===== config.mk =====
export PLATFORM = ihp-sg13g2
export DESIGN_NAME = csa_stream_accumulator
export DESIGN_NICKNAME = d
export VERILOG_FILES = /design/src/rtl/csa_pkg.sv /design/src/rtl/csa_row.sv /design/src/rtl/csa_stream_accumulator.sv
export SDC_FILE = /design/constraint.sdc
export NUM_CORES = 1
export LEC_CHECK = 0
export CORE_MARGIN = 18
export CORE_UTILIZATION = 50
export DETAILED_ROUTE_END_ITERATION = 10
export DONT_BUFFER_PORTS = 1
export HOLD_SLACK_MARGIN = 0.06
export PLACE_DENSITY = 0.67
export RECOVER_POWER = 50
export SLEW_MARGIN = 20
export SYNTH_ARGS = -nofsm -noshare
export SYNTH_HDL_FRONTEND = slang
export SYNTH_SLANG_ARGS = --single-unit

===== constraint.sdc =====
create_clock -name clk -period 2.28 [get_ports clk]
set_input_delay 0.456 -clock clk [delete_from_list [all_inputs] [get_ports clk]]
set_output_delay 0.456 -clock clk [all_outputs]
set_load 0.005 [all_outputs]

===== src/rtl/csa_pkg.sv =====
// Shared types and sizing for the carry-save stream accumulator.
package csa_pkg;

   localparam int unsigned DEF_WIDTH       = 16;
   localparam int unsigned DEF_GUARD       = 4;
   localparam int unsigned DEF_COUNT_WIDTH = 8;

   typedef enum logic [1:0] {
      ST_ACCUM   = 2'd0,
      ST_RESOLVE = 2'd1,
      ST_OUT     = 2'd2
   } state_t;

   // Accumulator width: operand width plus guard bits.
   function automatic int unsigned acc_width(input int unsigned width, input int unsigned guard);
      return width + guard;
   endfunction

endpackage


===== src/rtl/csa_row.sv =====
// Combinational row of full adders: three operands in, sum and unshifted carry out.
module csa_row #(
   parameter int unsigned W = 20
) (
   input  logic [W-1:0] a,
   input  logic [W-1:0] b,
   input  logic [W-1:0] c,
   output logic [W-1:0] sum,
   output logic [W-1:0] carry
);

   // Bitwise 3:2 compression.
   always_comb begin
      sum   = a ^ b ^ c;
      carry = (a & b) | (a & c) | (b & c);
   end

endmodule


===== src/rtl/csa_stream_accumulator.sv =====
// Accumulates a valid/ready operand stream in carry-save form and resolves
// one sum per frame with a single carry-propagate add after the last beat.
module csa_stream_accumulator
   import csa_pkg::*;
#(
   parameter int unsigned WIDTH       = DEF_WIDTH,
   parameter int unsigned GUARD       = DEF_GUARD,
   parameter int unsigned COUNT_WIDTH = DEF_COUNT_WIDTH,
   localparam int unsigned ACC_WIDTH  = acc_width(WIDTH, GUARD)
) (
   input  logic                   clk,
   input  logic                   rst,
   input  logic                   in_valid,
   output logic                   in_ready,
   input  logic [WIDTH-1:0]       in_data,
   input  logic                   in_last,
   output logic                   out_valid,
   input  logic                   out_ready,
   output logic [ACC_WIDTH-1:0]   out_sum,
   output logic [COUNT_WIDTH-1:0] out_count,
   output logic                   out_overflow
);

   state_t                 state;
   state_t                 state_next;
   logic                   take;
   logic                   resolve;
   logic                   release_out;

   logic [ACC_WIDTH-1:0]   s_q;
   logic [ACC_WIDTH-1:0]   c_q;
   logic [COUNT_WIDTH-1:0] count_q;
   logic                   ovf_q;

   logic [ACC_WIDTH-1:0]   operand;
   logic [ACC_WIDTH-1:0]   row_sum;
   logic [ACC_WIDTH-1:0]   row_carry;
   logic [ACC_WIDTH:0]     total;
   logic [COUNT_WIDTH-1:0] count_inc;

   assign operand = ACC_WIDTH'(in_data);

   csa_row #(
      .W(ACC_WIDTH)
   ) u_row (
      .a    (s_q),
      .b    (c_q),
      .c    (operand),
      .sum  (row_sum),
      .carry(row_carry)
   );

   // Final carry-propagate add with carry-out, and saturating beat count.
   always_comb begin
      total     = (ACC_WIDTH + 1)'(s_q) + (ACC_WIDTH + 1)'(c_q);
      count_inc = (count_q == {COUNT_WIDTH{1'b1}}) ? count_q : count_q + COUNT_WIDTH'(1);
   end

   // State register.
   always_ff @(posedge clk) begin
      if (rst) begin
         state <= ST_ACCUM;
      end else begin
         state <= state_next;
      end
   end

   // Next-state and datapath control strobes.
   always_comb begin
      state_next  = state;
      take        = 1'b0;
      resolve     = 1'b0;
      release_out = 1'b0;
      case (state)
         ST_ACCUM: begin
            if (in_valid && in_ready) begin
               take = 1'b1;
               if (in_last) begin
                  state_next = ST_RESOLVE;
               end
            end
         end
         ST_RESOLVE: begin
            resolve    = 1'b1;
            state_next = ST_OUT;
         end
         ST_OUT: begin
            if (out_ready) begin
               release_out = 1'b1;
               state_next  = ST_ACCUM;
            end
         end
         default: begin
            state_next = ST_ACCUM;
         end
      endcase
   end

   // Carry-save accumulator, result registers and registered handshake outputs.
   always_ff @(posedge clk) begin
      if (rst) begin
         s_q          <= '0;
         c_q          <= '0;
         count_q      <= '0;
         ovf_q        <= 1'b0;
         out_valid    <= 1'b0;
         out_sum      <= '0;
         out_count    <= '0;
         out_overflow <= 1'b0;
         in_ready     <= 1'b1;
      end else begin
         in_ready <= (state_next == ST_ACCUM);
         if (take) begin
            s_q     <= row_sum;
            c_q     <= {row_carry[ACC_WIDTH-2:0], 1'b0};
            ovf_q   <= ovf_q | row_carry[ACC_WIDTH-1];
            count_q <= count_inc;
         end
         if (resolve) begin
            out_sum      <= total[ACC_WIDTH-1:0];
            out_count    <= count_q;
            out_overflow <= ovf_q | total[ACC_WIDTH];
            out_valid    <= 1'b1;
         end
         if (release_out) begin
            out_valid <= 1'b0;
            s_q       <= '0;
            c_q       <= '0;
            count_q   <= '0;
            ovf_q     <= 1'b0;
         end
      end
   end

endmodule

# ---- Yosys cells after proc, flatten, opt, wreduce, memory -nomap -nowiden
# Cells that the tools add are included.
dict set report word_totals {
  ff_bits 81
  latch_bits 0
  ram_bits 0
  rom_bits 0
  input_bits 21
  out_inout_bits 31
  word_cells 39
  mem_count 0
}
dict set report op_classes {
  addsub 2
  n_mul 0
  div_mod_pow 0
  magnitude_cmp 0
  eq_ne 3
  n_shift 0
  n_mux 9
  n_bitwise 10
  reduce_logical 5
}
# operator count
set op_table {}
lappend op_table {{$and A20 B16 Y20} 2}
lappend op_table {{$or A20 B20 Y20} 2}
lappend op_table {{$add A20 B20 Y21} 1}
lappend op_table {{$and A20 B20 Y20} 1}
lappend op_table {{$xor A20 B16 Y20} 1}
lappend op_table {{$xor A20 B20 Y20} 1}
lappend op_table {{$add A8 B1 Y8 const B} 1}
lappend op_table {{$eq A8 B8 Y1 const B} 1}
lappend op_table {{$mux W2} 3}
lappend op_table {{$pmux W2 S3} 1}
lappend op_table {{$mux W1} 5}
lappend op_table {{$logic_not A2 Y1} 2}
lappend op_table {{$eq A2 B1 Y1 const B} 1}
lappend op_table {{$eq A2 B2 Y1 const B} 1}
lappend op_table {{$or A1 B1 Y1} 2}
lappend op_table {{$reduce_and A2 Y1} 1}
lappend op_table {{$reduce_or A2 Y1} 1}
lappend op_table {{$logic_and A1 B1 Y1} 1}
lappend op_table {{$not A1 Y1} 1}

# ---- Logic depth before layout (Yosys ltp)
# Gate-level depths: netlist (run 1).
dict set report logic_depth {
  depth_word 4
  mapped_depth 11
  depth_no_buf 9
}

# ---- Hierarchy
# Synthesis (run 1) repeated with hierarchy kept, for this count alone.
dict set report unflattened {
  cells_unflattened 605
  area_unflattened_um2 8865.0
}
# mod instances cells_each area_each_um2 seq_area_each_um2
set by_module_without_submodules {}
lappend by_module_without_submodules {csa_stream_accumulator 1 505 7812.6 3968.1}
lappend by_module_without_submodules {csa_row 1 100 1052.4 0.0}

# ---- Worst setup path after synthesis (run 1)
# No wires, ideal clock.
dict set report synth_timing {
  path_type {register to register}
  from {register s_q[2]}
  to {register out_sum[16]}
  setup_ns 0.126
  arrival_time_ns 1.521
  required_ns 2.154
  setup_slack_ns 0.633
  path_stages_with_launch 12
  period_less_slack_ns 1.647
  path_cell_list {dfrbpq_1 buf_16 a22oi_1 o21ai_1 a221oi_1 or3_1 and3_1 buf_2 o21ai_1 a221oi_1 mux2_1 a21oi_1}
}
dict set report synth_between {
  elab_chain_len 1
}
# element line_no
set synth_lines {}
lappend synth_lines {{start, declared} csa_stream_accumulator.sv:30} ;# logic [ACC_WIDTH-1:0] s_q;
lappend synth_lines {{start signal, assigned} csa_stream_accumulator.sv:114} ;# s_q <= row_sum;
lappend synth_lines {{$add A20 B20 Y21} csa_stream_accumulator.sv:55} ;# total = (ACC_WIDTH + 1)'(s_q) + (ACC_WIDTH + 1)'(c_q);
lappend synth_lines {{end signal, assigned} csa_stream_accumulator.sv:120} ;# out_sum <= total[ACC_WIDTH-1:0];
lappend synth_lines {{end, declared} csa_stream_accumulator.sv:19} ;# output logic [ACC_WIDTH-1:0] out_sum,
# Every way passes these cells.
# A chain may end at the register's enable or synchronous reset.

# ---- Worst setup path after layout (run 1)
dict set report layout_timing {
  from {register s_q[2]}
  to {register out_sum[18]}
}
# Same word-level chain as after synthesis.

==> flow_summary.json, run 1 <==
{
  "required_ns": 2.50,
  "clkSinkCount": 81,
  "cts_setup_buffers": 0,
  "core-area_mm2": 0.0170,
  "violations": "max-fanout violations",
  "synth.largest_area_cell": "dfrbpq_1",
  "first_global_vias": 3655,
  "drv_fanout": 1,
  "status": "finished with violations",
  "drive_gt1_share_pct": 2.84,
  "finalMaxSlewViolations": 0,
  "clockBufferDepth": 2,
  "r2r_slack_ns": 0.28,
  "yosys-top-cells-area": "dfrbpq_1 (45%), nand2_1 (8.1%), xor2_1 (6.9%), nor2_1 (5.6%), xnor2_1 (4.6%)",
  "die_h_um": 169,
  "max_slew_margin_pct": 82.1,
  "grt_start_max_net_pins": 30,
  "drcViolationCount": 0,
  "fin_util_pct": 55.5,
  "skew_ns": 0.00352,
  "cts_resized": 0,
  "layout_min_cycle_time_ns": 2.00,
  "worstHoldStart": "rst",
  "hpwlAfterDp_mm": 10.6,
  "fin_cells": 668,
  "endpoint_kind": "flop",
  "hold_class": "primary input to flop",
  "clock_latency_ns": 0.34,
  "place_inst": 636,
  "min_path_cells": 1,
  "track_usage_pct": 6.93,
  "synth_top_area_share_pct": 45.1,
  "path_class": "flop to flop",
  "r2r_cells": 9,
  "root_buffer": "buf_4",
  "gp_routability_congestion": 0.469,
  "timing.final.ws_setup_ns": 0.285,
  "post-route-cell-area_mm2": 0.00944,
  "yosysWarningCount": 1,
  "area_growth_pct": 7.21,
  "taps": 0,
  "start_util_pct": 51.7,
  "cts_buffers": 17,
  "syn_area_mm2": 0.00881,
  "ant_nets": 0,
  "drt_iter0_drc": 241,
  "path_max_fanout": 6,
  "tns_ns": 0,
  "grt_overflow_total": 0,
  "synthTopCellsByCount": "nand2_1 (98), dfrbpq_1 (81), nor2_1 (68), a21oi_1 (44), o21ai_1 (44)",
  "reg2reg_to": "out_sum[18]",
  "routed_via_density": 5.51,
  "syn_area_per_cell_um2": 15.1,
  "power_mw": 3.38,
  "worstHoldEndpoint": "out_sum[2]",
  "place_ws_ns": 0.290,
  "ir_drop_uv": 29000,
  "synth_seq_area_share_pct": 45.1,
  "vias": 3683,
  "critPathLaunchType": "flop",
  "rsz0062_at_grt": "no",
  "cts.clk_slew.worst_paths_ns": 0.04,
  "postPlaceCellArea_mm2": 0.00897,
  "p_per_area_mw_per_mm2": 358,
  "ys_seq_elements": 81,
  "num-nets-final": 676,
  "cts_tree": "done",
  "worst_pin_slew_ns": 0.449,
  "drv_cap": 0,
  "netlist_instances": 584,
  "min_period_over_period_pct": 87.5,
  "wirelength_mm": 13.8,
  "n_fill_cell": 962,
  "clock.fmax_ghz": 0.501,
  "reg2reg_from": "s_q[2]",
  "grt_antenna_before_repair": 0,
  "setup_viol": 0,
  "htreeDepth": 4,
  "synthFlopType": "dfrbpq_1",
  "die-area_mm2": 0.0285,
  "ys_types": 32,
  "hold_viol_final": 0,
  "fp-row-count": 34,
  "avgRoutedWirePerCell_um": 20.7,
  "diodes": 0,
  "hold_slack_ns": 0.172,
  "grt_pass1_wl_mm": 22.9,
  "ctsHoldBuffers": 0,
  "drt_pass1_iterations": 4,
  "p_leak_nw": 505,
  "critPathArrivalTime_ns": 2.21,
  "die_w_um": 169,
  "ios": 52,
  "portBuffers": 0,
  "synth_most_common_cell": "nand2_1"
}
## metal layers
metal	GRT usage, %	share of wire (%)	routed length, um	up-vias
Metal5	0	0	0	-
Metal1	-	-	-	2033
Metal3	10.9	44	6150	41
Metal2	17.6	55	7560	1609
Metal4	0	0.95	132	0
## critical path: stages (launching register included)
cell      delay (ns)
dfrbpq_1        0.23
a22oi_1         0.14
o21ai_1         0.15
a221oi_1        0.26
or3_1           0.16
nand3_1         0.13
a221oi_1        0.42
a21oi_1         0.15
nor4_1          0.17
nor3_1          0.07
## state kept, by name (all words and copies together), names as in the netlist
name,cells
out_overflow,1
c_q,19
count_q,8
out_sum,20
state,2
s_q,20
out_count,8
ovf_q,1
out_valid,1
in_ready,1
## cell usage in the layout (no fill, tap or decap), drive strengths merged, types with 6 or more instances in the layout
cell,n
nand2,98
a21o,8
tiehi,81
or2,7
a21oi,44
nor3,10
and2,8
xor2,42
o21ai,44
nor2,68
inv,34
buf,44
nor2b,6
xnor2,28
dfrbpq,81
nand3,30
a221oi,7
## cell type report
| cell class | count | area (um2) | area share (%) |
|---|---|---|---|
| Sequential cell | 81 | 3970 | 42.0 |
| Tie cell | 81 | 588 | 6.23 |
| Multi-Input combinational cell | 428 | 4110 | 43.5 |
| Clock buffer | 17 | 392 | 4.15 |
| Timing Repair Buffer | 27 | 196 | 2.08 |
| Clock inverter | 15 | 81.6 | 0.865 |
| Inverter | 19 | 105 | 1.11 |
## logic make-up (layout without fill, tap and decap cells)
group | after synthesis | count (layout) | synth area share [%]
buffers and inverters | 74 | 78 | 8.18
muxes | 2 | 2 | 0.412
and+or+nand+nor | 248 | 248 | 22.7
AOI/OAI and AO/OA | 108 | 108 | 12.0
other | 1 | 81 | 0.0824
xor gates and xnor gates | 70 | 70 | 11.5
DFF | 81 | 81 | 45.1
## power breakdown
group	switching (mW)	internal (mW)
Clock	0.396	0.549
Combinational	0.183	0.141
Sequential	0.0789	2.03
Total	0.658	2.72
## worst max-delay path by stage
stage               startpoint     endpoint  slack, ns  cells past startpoint
detailed placement      s_q[1]  out_sum[18]       0.29                      9
global route            s_q[1]  out_sum[18]      0.006                      9
finish                  s_q[2]  out_sum[18]       0.28                      9
floorplan               s_q[2]  out_sum[16]       0.63                     11
CTS                     s_q[1]  out_sum[18]       0.28                      9
global placement        s_q[1]  out_sum[18]       0.36                      9
(Power assumes the default switching activity.)
==> run 2, diff against run 1 <==
- GPL_TIMING_DRIVEN: not set -> 0
- clock period: 2.28 -> 2.2 ns (I/O delays scaled with it)
==> run 2 against run 1 <==
Effect of this change: the run still ends with max-fanout violations unresolved; sequential share of layout area decreased by 2.4 points; clock-buffer cell count unchanged; register-to-register slack about the same; clock power increased by 4.8%; combinational power increased by 46%; clock skew increased by 0.00050 ns; sequential cell count unchanged; via count increased by 5.1%.
==> flow_summary.json, run 2 (synthesis results as in run 1) <==
{
  "first_global_vias": 3847,
  "cts_setup_buffers": 0,
  "vias": 3872,
  "finalMaxSlewViolations": 0,
  "mostFrequentLayoutCells": "nand2_1 (98), dfrbpq_1 (81), tiehi (81), nor2_1 (68), buf_1 (63)",
  "track_usage_pct": 8.07,
  "r2r_cells": 11,
  "worstHoldStart": "in_last",
  "hold_viol_final": 0,
  "hpwlAfterDp_mm": 12.7,
  "p_per_area_mw_per_mm2": 359,
  "endpoint_kind": "flop",
  "cts_resized": 0,
  "drv_cap": 0,
  "ir_drop_uv": 10100,
  "status": "finished with violations",
  "p_leak_nw": 476,
  "portBuffers": 0,
  "clockBufferDepth": 2,
  "reg2reg_to": "out_sum[16]",
  "setup_viol": 0,
  "ctsHoldBuffers": 0,
  "area_growth_pct": 13.7,
  "max_slew_margin_pct": 87.8,
  "drcViolationCount": 0,
  "start_util_pct": 51.7,
  "routed_via_density": 5.39,
  "tns_ns": 0,
  "crit_chain": "buf_16, a22oi_1, o21ai_1, a221oi_1, or3_1, and3_1, buf_2, o21ai_1, a221oi_1, mux2_1, a21oi_1",
  "die_h_um": 169,
  "rsz0062_at_grt": "no",
  "clock_latency_ns": 0.34,
  "root_buffer": "buf_4",
  "core-area_mm2": 0.0170,
  "critPathArrivalTime_ns": 2.13,
  "clkSinkCount": 81,
  "highest_layer": "Metal4",
  "path_max_fanout": 6,
  "path_class": "flop to flop",
  "taps": 0,
  "crit_slowest_cell": "a221oi_1",
  "grt_pass1_wl_mm": 25.9,
  "place_inst": 686,
  "metal2_length_mm": 9.07,
  "num-nets-final": 726,
  "drv_fanout": 1,
  "htreeDepth": 4,
  "critPathLaunchType": "flop",
  "fin_cells": 718,
  "layout_commonest_cell": "nand2_1",
  "min_path_cells": 1,
  "die_w_um": 169,
  "diodes": 0,
  "grt_start_max_net_pins": 17,
  "cts_buffers": 17,
  "required_ns": 2.42,
  "route.metal3.wl_mm": 7.01,
  "skew_ns": 0.00402,
  "clock.fmax_ghz": 0.522,
  "layout_min_cycle_time_ns": 1.91,
  "violations": "max-fanout violations",
  "r2r_slack_ns": 0.29,
  "cts_tree": "done",
  "drt_pass1_iterations": 4,
  "wl_metal4_um": 158,
  "die-area_mm2": 0.0285,
  "ios": 52,
  "worstHoldEndpoint": "state[0]",
  "grt_overflow_total": 0,
  "n_fill_cell": 968,
  "drive_gt1_share_pct": 4.60,
  "grt_antenna_before_repair": 0,
  "fp-row-count": 34,
  "hold_class": "primary input to flop",
  "max_stage_delay_ns": 0.28,
  "ant_nets": 0,
  "min_period_over_period_pct": 87.0,
  "wirelength_mm": 16.2,
  "avgRoutedWirePerCell_um": 22.6,
  "cts.clk_slew.worst_paths_ns": 0.04,
  "worst_pin_slew_ns": 0.306,
  "reg2reg_from": "s_q[2]",
  "gp_routability_congestion": 0.463,
  "drt_iter0_drc": 213,
  "top_regs": "out_sum x20, s_q x20, c_q x19"
}
[run 2: cell types whose count changed in the layout (fill, tap and decap cells not counted), sizes merged]
cell  previous run  this run
buf             44        94
[run 2: critical path: cells and delay by family (launching register included)]
kind / cells / cell delay, ns
AO/OA/AOI/OAI: 6 / 0.89
buffers and inverters: 2 / 0.19
flip-flops: 1 / 0.20
multiplexers: 1 / 0.21
AND/OR/NAND/NOR: 2 / 0.29
[run 2: how the worst max path moves through the flow]
stage	from	endpoint	slack [ns]	cells after the start
after floorplan	s_q[2]	out_sum[16]	0.55	11
after global placement	s_q[2]	out_sum[19]	0.29	11
after detailed placement	s_q[2]	out_sum[16]	0.28	11
after CTS	s_q[2]	out_sum[16]	0.27	11
after global routing	s_q[2]	out_sum[16]	0.13	11
final	s_q[2]	out_sum[16]	0.29	11
[run 2: final cells by class]
class	count	area, um2	area share (%)
repair buffers	22	160	1.59
flip-flops and latches	81	3970	39.6
tie cells	81	588	5.87
inverters	19	105	1.05
clock inverters	15	81.6	0.815
clock buffers	17	392	3.91
plain buffers	55	608	6.07
multi-input cells	428	4110	41.1
[run 2: metal layers]
layer	track usage, %	vias up
Metal1	-	2147
Metal2	21.3	1680
Metal3	12.1	45
Metal4	0.0160	0
Metal5	0	-
[run 2: per-stage QoR]
| step | setup slack, ns | power [mW] | hold WS (ns) | utilization (%) | area (um2) |
|---|---|---|---|---|---|
| after global placement | 0.293 | 2.60 | 0.284 | 55.1 | 9390 |
| after detailed placement | 0.283 | 2.63 | 0.285 | 56.1 | 9550 |
| after CTS | 0.267 | 3.62 | 0.185 | 58.9 | 10000 |
| after global routing | 0.125 | 3.75 | 0.175 | 58.8 | 10000 |
| final | 0.286 | 3.60 | 0.199 | 58.8 | 10000 |
| after floorplan | 0.553 | 2.52 | 0.269 | - | 9390 |
[run 2: where the power goes]
part           switching (mW)  internal [mW]
sequential             0.0325           2.10
combinational           0.271          0.202
clock                   0.420          0.570
total                   0.723           2.87
